## src/rtl/collision_resolve.sv

```systemverilog
// Pac-Man collision resolver: turns per-step collision strobes into score,
// lives, item clearing, power mode and end-of-game state.
module collision_resolve #(
    parameter int DOT_POINTS   = 10,
    parameter int PILL_POINTS  = 50,
    parameter int GHOST_POINTS = 200,
    parameter int POWER_CYCLES = 400_000_000,
    parameter int DEATH_CYCLES = 50_000_000,
    parameter int LIVES_INIT   = 3,
    parameter int ITEM_TOTAL   = 244
) (
    input  logic        CLOCK_50,
    input  logic        reset,
    input  logic        collision_valid,
    input  logic [3:0]  collision_type,
    input  logic [5:0]  pacman_x,
    input  logic [4:0]  pacman_y,
    input  logic        clear_ack,
    output logic        clear_req,
    output logic [5:0]  clear_x,
    output logic [4:0]  clear_y,
    output logic        move_allow,
    output logic [1:0]  ghost_eaten,
    output logic [19:0] score,
    output logic [1:0]  lives,
    output logic [7:0]  items_left,
    output logic        power_mode,
    output logic        dying,
    output logic        game_over,
    output logic        level_clear
);

    localparam logic [2:0] PLAY  = 3'd0;
    localparam logic [2:0] CLEAR = 3'd1;
    localparam logic [2:0] DYING = 3'd2;
    localparam logic [2:0] OVER  = 3'd3;
    localparam logic [2:0] WIN   = 3'd4;

    localparam logic [3:0] T_NONE = 4'd0;
    localparam logic [3:0] T_DOT  = 4'd2;
    localparam logic [3:0] T_PILL = 4'd3;
    localparam logic [3:0] T_G1   = 4'd4;
    localparam logic [3:0] T_G2   = 4'd5;

    localparam logic [19:0] SCORE_MAX = 20'hFFFFF;

    logic [2:0]  state;
    logic [31:0] power_cnt;
    logic [31:0] power_next;
    logic [31:0] death_cnt;
    logic        play_hit;
    logic        is_ghost;
    logic        ghost_kill;
    logic        pill_take;
    logic        win_enter;

    function automatic logic [19:0] sat_add(input logic [19:0] a,
                                            input logic [19:0] b);
        logic [20:0] s;
        s = {1'b0, a} + {1'b0, b};
        return s[20] ? SCORE_MAX : s[19:0];
    endfunction

    assign play_hit   = (state == PLAY) && collision_valid;
    assign is_ghost   = (collision_type == T_G1) || (collision_type == T_G2);
    assign ghost_kill = play_hit && is_ghost && !power_mode;
    assign pill_take  = play_hit && (collision_type == T_PILL);
    assign win_enter  = (state == CLEAR) && clear_ack && (items_left == 8'd0);

    // Next power-timer value: run down while playing, reload on a pill,
    // and drop to zero whenever the game leaves active play.
    always_comb begin
        power_next = power_cnt;
        if ((state == PLAY || state == CLEAR) && power_cnt != 32'd0)
            power_next = power_cnt - 32'd1;
        if (pill_take)
            power_next = 32'(POWER_CYCLES);
        if (ghost_kill || win_enter)
            power_next = 32'd0;
    end

    // Power timer and its registered "ghosts are edible" flag.
    always_ff @(posedge CLOCK_50 or negedge reset) begin
        if (!reset) begin
            power_cnt  <= 32'd0;
            power_mode <= 1'b0;
        end else begin
            power_cnt  <= power_next;
            power_mode <= (power_next != 32'd0);
        end
    end

    // Game state machine: scoring, item clearing, lives and death timing.
    always_ff @(posedge CLOCK_50 or negedge reset) begin
        if (!reset) begin
            state       <= PLAY;
            score       <= 20'd0;
            lives       <= 2'(LIVES_INIT);
            items_left  <= 8'(ITEM_TOTAL);
            clear_req   <= 1'b0;
            clear_x     <= 6'd0;
            clear_y     <= 5'd0;
            move_allow  <= 1'b0;
            ghost_eaten <= 2'b00;
            dying       <= 1'b0;
            game_over   <= 1'b0;
            level_clear <= 1'b0;
            death_cnt   <= 32'd0;
        end else begin
            move_allow  <= 1'b0;
            ghost_eaten <= 2'b00;
            case (state)
                PLAY: begin
                    if (collision_valid) begin
                        case (collision_type)
                            T_NONE: move_allow <= 1'b1;
                            T_DOT, T_PILL: begin
                                move_allow <= 1'b1;
                                score <= sat_add(score,
                                    (collision_type == T_PILL) ?
                                    20'(PILL_POINTS) : 20'(DOT_POINTS));
                                if (items_left != 8'd0)
                                    items_left <= items_left - 8'd1;
                                clear_x   <= pacman_x;
                                clear_y   <= pacman_y;
                                clear_req <= 1'b1;
                                state     <= CLEAR;
                            end
                            T_G1, T_G2: begin
                                if (power_mode) begin
                                    move_allow <= 1'b1;
                                    score <= sat_add(score,
                                        20'(GHOST_POINTS));
                                    ghost_eaten <=
                                        (collision_type == T_G1) ?
                                        2'b01 : 2'b10;
                                end else begin
                                    if (lives != 2'd0)
                                        lives <= lives - 2'd1;
                                    if (lives <= 2'd1) begin
                                        state     <= OVER;
                                        game_over <= 1'b1;
                                    end else begin
                                        state     <= DYING;
                                        dying     <= 1'b1;
                                        death_cnt <= 32'(DEATH_CYCLES);
                                    end
                                end
                            end
                            default: ;
                        endcase
                    end
                end
                CLEAR: begin
                    if (clear_ack) begin
                        clear_req <= 1'b0;
                        if (items_left == 8'd0) begin
                            state       <= WIN;
                            level_clear <= 1'b1;
                        end else begin
                            state <= PLAY;
                        end
                    end
                end
                DYING: begin
                    if (death_cnt <= 32'd1) begin
                        death_cnt <= 32'd0;
                        dying     <= 1'b0;
                        state     <= PLAY;
                    end else begin
                        death_cnt <= death_cnt - 32'd1;
                    end
                end
                default: ;
            endcase
        end
    end

endmodule

```

## config.mk

```make
export PLATFORM = asap7
export DESIGN_NAME = collision_resolve
export DESIGN_NICKNAME = d
export VERILOG_FILES = /design/src/rtl/collision_resolve.sv
export SDC_FILE = /design/constraint.sdc
export NUM_CORES = 1
export LEC_CHECK = 0
export ABC_AREA = 1
export BUFFER_PORTS_ARGS = -buffer_cell BUFx2_ASAP7_75t_R
export CAP_MARGIN = 20
export CORE_AREA = 2 2 14.6 24.1
export CORNER = WC
export CTS_BUF_LIST = BUFx4_ASAP7_75t_R BUFx8_ASAP7_75t_R
export CTS_CLUSTER_SIZE = 20
export DETAILED_ROUTE_END_ITERATION = 8
export DIE_AREA = 0 0 16.6 26.1
export GPL_TIMING_DRIVEN = 0
export HOLD_SLACK_MARGIN = 6.0
export SLEW_MARGIN = 20
export SYNTH_ARGS = -nofsm -noshare
export SYNTH_HDL_FRONTEND = slang
export SYNTH_SLANG_ARGS = --single-unit
export TNS_END_PERCENT = 50
```

## constraint.sdc

```tcl
# times in ps, capacitances in fF
create_clock -name CLOCK_50 -period 1080 [get_ports CLOCK_50]
set_clock_uncertainty 10 [all_clocks]
set_input_delay 324 -clock CLOCK_50 [delete_from_list [all_inputs] [get_ports CLOCK_50]]
set_output_delay 324 -clock CLOCK_50 [all_outputs]
set_load 1 [all_outputs]
```

==> results of run 1 <==
## worst max-delay path by stage
| stage | slack (ps) | cells past startpoint | end | startpoint |
|---|---|---|---|---|
| floorplan | 263 | 12 | score[4]$_DFFE_PN0P_ | collision_type[2] |
| global placement | 159 | 14 | power_mode$_DFF_PN0_ | collision_type[2] |
| detailed placement | 161 | 14 | power_mode$_DFF_PN0_ | collision_type[2] |
| CTS | 260 | 14 | power_mode$_DFF_PN0_ | collision_type[2] |
| global route | 234 | 14 | power_mode$_DFF_PN0_ | collision_type[2] |
| finish | 261 | 14 | power_mode$_DFF_PN0_ | collision_type[2] |
## per-layer routing
layer	GRT usage [%]	up-vias	share of wire (%)
M1	-	3306	-
M2	14.8	4711	36
M3	17.3	262	55
M4	2.08	67	5.6
M5	2.44	2	3.4
M6	0	0	0
M7	0	-	0
## flip-flops by register name, summed over array words and instances (netlist names), 2 cells and up
signal / flops
clear_y: 5
ghost_eaten: 2
clear_x: 6
lives: 2
power_cnt: 32
score: 20
items_left: 8
state: 3
death_cnt: 32
## area by class of cell
cell class,count,area (sq um),area share [%]
multi-input combinational,662,69.4,49.1
sequential,116,44.0,31.1
inverter,135,5.96,4.22
timing repair buffer,69,5.86,4.15
tie,116,5.07,3.59
tap,162,4.72,3.34
clock buffer,19,3.25,2.30
buffer,23,1.97,1.39
clock inverter,12,1.01,0.712
## layout by cell type, fill, tap and decap left out, types with 2 or more instances in the layout
master       netlist  routed
NAND3x1           20      20
NAND2x2            8       8
BUFx24             0       2
NOR3x1             4       4
NAND2x1          133     133
AND4x1            16      16
AOI21x1           45      45
INVx5              0       2
OAI21x1           60      60
OAI22x1           17      17
BUFx8              0      19
DFFASRHQNx1      116     116
AND5x1             2       2
INVx1            131     131
AND3x1            47      47
OR3x1             11      11
BUFx2             15      81
TIEHIx1            1     116
BUFx3              4       4
INVx4              0       5
AOI211x1           4       4
XNOR2x2            9       9
XOR2x2            44      44
AO21x1            61      61
OA21x2            17      17
AND2x2            41      41
OR2x2              4       4
INVx2              4       7
NOR2x1           110     110
BUFx6f             2       2
NOR2x2             2       2
BUFx4f             2       2
OA211x2            2       2
## power breakdown
group | total (mW) | switching [mW] | internal (mW)
Clock | 0.0923 | 0.0430 | 0.0493
Combinational | 0.0100 | 0.00627 | 0.00245
Sequential | 0.0727 | 0 | 0.0724
Total | 0.175 | 0.0493 | 0.124
## critical path, delay by kind of cell
kind,cells,cell delay [ps]
and+or+nand+nor,9,282
AOI/OAI and AO/OA,2,128
buffers and inverters,3,117
## stage by stage
stage | std cells | worst slack (ps) | power (mW) | utilization (%) | instance area (sq um)
2_1_floorplan | 1052 | 263 | 0.0800 | - | 126
3_3_place_gp | 1281 | 159 | 0.0839 | 49.6 | 136
3_5_place_dp | 1283 | 161 | 0.0844 | 50.0 | 137
4_1_cts | 1314 | 260 | 0.177 | 51.5 | 141
5_1_grt | 1314 | 234 | 0.181 | 51.5 | 141
6_report | 1314 | 261 | 0.175 | 51.5 | 141
## logic make-up (layout without fill, tap and decap cells)
kind of cell             Yosys count  in the layout  synth area share (%)
AO/OA/AOI/OAI                    209            209                  19.1
XOR/XNOR                          53             53                  7.00
flip-flops                       116            116                  36.2
AND/OR/NAND/NOR                  399            399                  31.0
buffers and inverters            158            258                  6.54
other                              1            116                0.0360
adder cells (fa/ha/maj)            1              1                 0.168
## synthesized netlist by cell type (8+ instances only)
library cell and number:
NAND2x1 133, INVx1 131, DFFASRHQNx1 116, NOR2x1 110, AO21x1 61, OAI21x1 60
AND3x1 47, AOI21x1 45, XOR2x2 44, AND2x2 41, NAND3x1 20, OA21x2 17
OAI22x1 17, AND4x1 16, BUFx2 15, OR3x1 11, XNOR2x2 9, NAND2x2 8
==> results.py, run 1 <==
metrics = {
    "run_status": {
        "status": "complete, no violations",
    },
    "synthesis": {
        "netlist_top_cells_area": "DFFASRHQNx1, NAND2x1, NOR2x1",
        "synthFlopType": "DFFASRHQNx1",
        "yosysTopAreaCellShare_pct": 36.2,
        "syn_avg_cell_area_sq_um": 0.130,
        "synth_area_sq_um": 121,
        "synth_warnings": 1,
        "yosysSeqAreaShare_pct": 36.2,
        "synth_area_leader_cell": "DFFASRHQNx1",
        "synthCells": 937,
        "ys_ff_latch": 116,
        "async_flop_share_pct": 100,
        "ys_types": 34,
    },
    "timing": {
        "setup-tns-final_ps": 0,
        "rsz0062_at_grt": "no",
        "finalHoldViolations": 0,
        "min_period_ps": 819,
        "drv_slew": 0,
        "hold_ws_ps": 73.2,
        "fmax_mhz": 1220,
        "slew-limit-headroom_pct": 39.4,
        "finalSetupViolations": 0,
        "finalCritPeriodShare_pct": 75.8,
        "worstMarginPinSlew_ps": 194,
    },
    "worst_hold_path": {
        "hp-start": "level_clear$_DFFE_PN0P_",
        "hold_depth": 1,
        "whs_endpoint": "level_clear$_DFFE_PN0P_",
        "min_path_type": "flip-flop to flip-flop",
    },
    "critical_path": {
        "path_class": "input pin to flip-flop",
        "path_max_fanout": 8,
        "path_cells": "BUFx2 -> INVx1 -> NOR2x1 -> NAND3x1 -> NOR2x1 -> AOI21x1 -> NAND2x2 -> INVx2 -> OAI21x1 -> NAND2x1 -> NOR2x1 -> NAND3x1 -> NOR2x1 -> NAND3x1",
        "reg2reg_depth": 14,
        "cp-start-kind": "input pin",
        "critPathRequiredTime_ps": 1123,
        "critPathMaxStageDelay_ps": 89,
        "cp-end-kind": "flip-flop",
        "r2r-end": "power_mode$_DFF_PN0_",
        "ff2ff_setup_slack_ps": 372,
        "r2r_start": "power_cnt[1]$_DFF_PN0_",
        "cpMostUsedCell": "NOR2x1",
        "cp_data_arrival_time_ps": 862,
        "cpMaxStageDelayCell": "AOI21x1",
    },
    "power": {
        "power_density_nw_per_um2": 1240,
        "ir_worst_vdd_v": 0.000662,
        "p_leak_nw": 1650,
    },
    "detailed_routing": {
        "dr_total_vias": 8348,
        "drc": 0,
        "viasPerCell": 6.35,
        "drtIter0Drc": 144,
        "wl_per_cell_microns": 2.02,
        "wl_m2_microns": 959,
        "wl_m3_mm": 1.46,
        "antenna_left": 0,
        "firstDrtPassIters": 4,
        "wl_mm": 2.66,
        "route.m4.wl_microns": 148,
    },
    "flow_run": {
        "cap_viol_max_count": 0,
    },
    "cts": {
        "cts_max_path_buffers": 2,
        "cts-root-buf": "BUFx8",
        "path_clk_slew_ps": 23,
        "clkLatencyLatePin_ps": 94,
        "ctsResizeCount": 0,
        "cts_tree": "done",
        "cts_num_sinks": 116,
        "postCtsSetupRepairBufs": 0,
        "cts_hold_buf": 0,
        "cts_buffers": 17,
        "htreeDepth": 4,
    },
    "place": {
        "io_buffers": 67,
        "gp_congestion": 0.577,
        "hpwl_mm": 2.10,
    },
    "die": {
        "die_h_microns": 26.1,
        "core-area_sq_um": 274,
        "io_pins": 68,
        "rows": 81,
        "die_x_microns": 16.6,
        "dieArea_sq_um": 433,
        "initial_core_util_pct": 44.3,
    },
    "layout": {
        "drive_gt1_share_pct": 22.2,
        "syn_to_final_growth_pct": 16.4,
        "diodes": 0,
        "nets": 1160,
        "fill_cells": 1588,
    },
    "grt": {
        "grt_pass1_wl_mm": 4.17,
        "grt_max_degree": 56,
        "gr-usage-all-layers_pct": 7.59,
        "grt-ovfl-total": 0,
        "first_global_vias": 7963,
    },
}
Note: power is estimated with default switching activity, not from simulation.
==> inputs of run 2 (changes only) <==
--- a/config.mk
+++ b/config.mk
@@ -16,6 +16,7 @@
 export DIE_AREA = 0 0 16.6 26.1
 export GPL_TIMING_DRIVEN = 0
 export HOLD_SLACK_MARGIN = 6.0
+export PLACE_DENSITY = 0.66
 export SLEW_MARGIN = 20
 export SYNTH_ARGS = -nofsm -noshare
 export SYNTH_HDL_FRONTEND = slang
==> constraint.sdc (replaced) <==
# times in ps, capacitances in fF
create_clock -name CLOCK_50 -period 700 [get_ports CLOCK_50]
set_clock_uncertainty 10 [all_clocks]
set_input_delay 210 -clock CLOCK_50 [delete_from_list [all_inputs] [get_ports CLOCK_50]]
set_output_delay 210 -clock CLOCK_50 [all_outputs]
set_load 1 [all_outputs]
==> run 2 against run 1 <==
  * First-iteration DRC count shrank 25%
  * Largest cell class unchanged
  * Routed wire length fell by 1.3%
  * Setup slack got worse by 250 ps
  * Cell area is 1.0% higher
  * Final cell count is 0.68% higher
  * Power is 57% higher
  * Sequential share of layout area fell by 0.31 points
  * Via count grew 2.1%
  * Sequential power rose by 54%
  * Combinational power is 47% higher
  * Core utilization rose by 0.52 points
==> results.py, run 2 (synthesized netlist as in run 1, its figures left out) <==
metrics = {
    "die": {
        "die_x_microns": 16.6,
        "rows": 81,
        "dieArea_sq_um": 433,
        "io_pins": 68,
        "initial_core_util_pct": 44.3,
        "core-area_sq_um": 274,
        "die_h_microns": 26.1,
    },
    "layout": {
        "syn_to_final_growth_pct": 17.5,
        "multi_input_area_sq_um": 69.5,
        "post-route-cell-area_sq_um": 143,
        "nets": 1168,
        "final_cell_mix": "NAND2x1, INVx1, DFFASRHQNx1, TIEHIx1, NOR2x1",
        "reg_top3": "death_cnt x32, power_cnt x32, score x20",
        "drive_gt1_share_pct": 23.1,
        "diodes": 0,
        "regArea_sq_um": 44.0,
        "final_common_cell": "NAND2x1",
        "fill_cells": 1528,
    },
    "cts": {
        "cts_tree": "done",
        "htreeDepth": 4,
        "cts_num_sinks": 116,
        "cts_hold_buf": 0,
        "path_clk_slew_ps": 23,
        "cts_buffers": 17,
        "cts-root-buf": "BUFx8",
        "cts_max_path_buffers": 2,
        "clkLatencyLatePin_ps": 93,
    },
    "timing": {
        "finalHoldViolations": 0,
        "slew-limit-headroom_pct": 49.5,
        "worstMarginPinSlew_ps": 162,
        "hold_ws_ps": 77.1,
        "drv_slew": 0,
        "min_period_ps": 687,
        "fmax_mhz": 1460,
        "finalSetupViolations": 0,
        "rsz0062_at_grt": "yes",
        "finalCritPeriodShare_pct": 98.1,
        "setup_ws_ps": 13.5,
        "setup-tns-final_ps": 0,
    },
    "critical_path": {
        "path_max_fanout": 10,
        "crit_family": "simple AND/OR/NAND/NOR gates",
        "critPathMaxStageDelay_ps": 66,
        "reg2reg_depth": 10,
        "critPathRequiredTime_ps": 744,
        "cp_data_arrival_time_ps": 731,
        "path_cells": "BUFx2 -> INVx1 -> AND3x1 -> BUFx4f -> NAND2x2 -> INVx1 -> NAND2x1 -> NAND2x2 -> BUFx4f -> AOI21x1 -> AOI21x1 -> NAND2x1 -> NOR2x1 -> NAND3x1",
        "cp-end-kind": "flip-flop",
        "path_class": "input pin to flip-flop",
        "path_buf_inv": 5,
        "cpMaxStageDelayCell": "NAND2x1",
        "cp-start-kind": "input pin",
        "crit_cells": 14,
    },
    "place": {
        "post_dp_cell_area_sq_um": 137,
        "gp_congestion": 0.588,
        "io_buffers": 67,
        "hpwl_mm": 2.09,
        "place_ws_ps": -102,
    },
    "grt": {
        "grt_pass1_wl_mm": 4.16,
        "grt-ovfl-total": 0,
        "gr-usage-all-layers_pct": 7.49,
        "grt_max_degree": 52,
        "first_global_vias": 8239,
    },
    "power": {
        "power_density_nw_per_um2": 1930,
        "p_leak_nw": 1670,
        "total_power_uw": 275,
        "ir_worst_vdd_v": 0.00122,
    },
    "detailed_routing": {
        "firstDrtPassIters": 4,
        "dr_total_vias": 8524,
        "wl_per_cell_microns": 1.98,
        "viasPerCell": 6.44,
        "wl_mm": 2.62,
        "drtIter0Drc": 108,
        "antenna_left": 0,
        "drc": 0,
    },
    "worst_hold_path": {
        "hold_depth": 1,
        "min_path_type": "flip-flop to flip-flop",
    },
    "flow_run": {
        "cap_viol_max_count": 0,
    },
    "run_status": {
        "status": "complete, no violations",
    },
}
run 2: changes by cell type in the layout (fill, tap and decap cells not counted), sizes merged:
| cell | before | now |
|---|---|---|
| BUF | 111 | 117 |
| CKINVDC | 0 | 3 |
run 2: worst paths after layout:
kind | from | to | slack, ps
max in group asynchronous | reset | lives[1]$_DFFE_PN1P_ | 398
max reg2reg | state[2]$_DFFE_PN0P_ | score[8]$_DFFE_PN0P_ | 27
min | death_cnt[5]$_DFFE_PN0P_ | death_cnt[5]$_DFFE_PN0P_ | 77
min reg2reg | death_cnt[5]$_DFFE_PN0P_ | death_cnt[5]$_DFFE_PN0P_ | 77
min in group asynchronous | reset | items_left[3]$_DFFE_PN0P_ | 110
max | collision_type[2] | power_mode$_DFF_PN0_ | 13
run 2: what timing repair did:
action / CTS / global route
setup buffers: 3 / 5
pin swaps: 1 / 2
resized for setup: 2 / 3
endpoints found under the setup margin: 1 / 10
run 2: layer usage:
metal	vias to the layer above	global-route usage, %	wire length, microns
M1	3323	-	-
M2	4747	13.5	845
M3	365	17.7	1490
M4	89	2.00	173
M5	0	2.86	112
M6	0	0	0
M7	-	0	0
run 2: power breakdown:
| group | switching, mW | total, mW | internal, mW |
|---|---|---|---|
| clock network | 0.0737 | 0.148 | 0.0744 |
| logic | 0.00973 | 0.0147 | 0.00372 |
| registers | 0 | 0.112 | 0.112 |
| total | 0.0834 | 0.275 | 0.190 |
run 2: layout make-up:
| type | instances | area share [%] |
|---|---|---|
| tie cells | 116 | 3.56 |
| clock inverters | 15 | 1.48 |
| plain buffers | 23 | 1.39 |
| clock buffers | 17 | 2.09 |
| inverters | 135 | 4.21 |
| multi-input cells | 662 | 48.7 |
| well taps | 162 | 3.31 |
| flip-flops and latches | 116 | 30.8 |
| repair buffers | 77 | 4.44 |
run 2: metrics by stage:
| stage | util (%) | std cells |
|---|---|---|
| final | 52.1 | 1323 |
| after global routing | 52.1 | 1323 |
| after CTS | 51.9 | 1318 |
| after detailed placement | 50.0 | 1283 |
| after global placement | 49.6 | 1281 |
| after floorplan | - | 1052 |
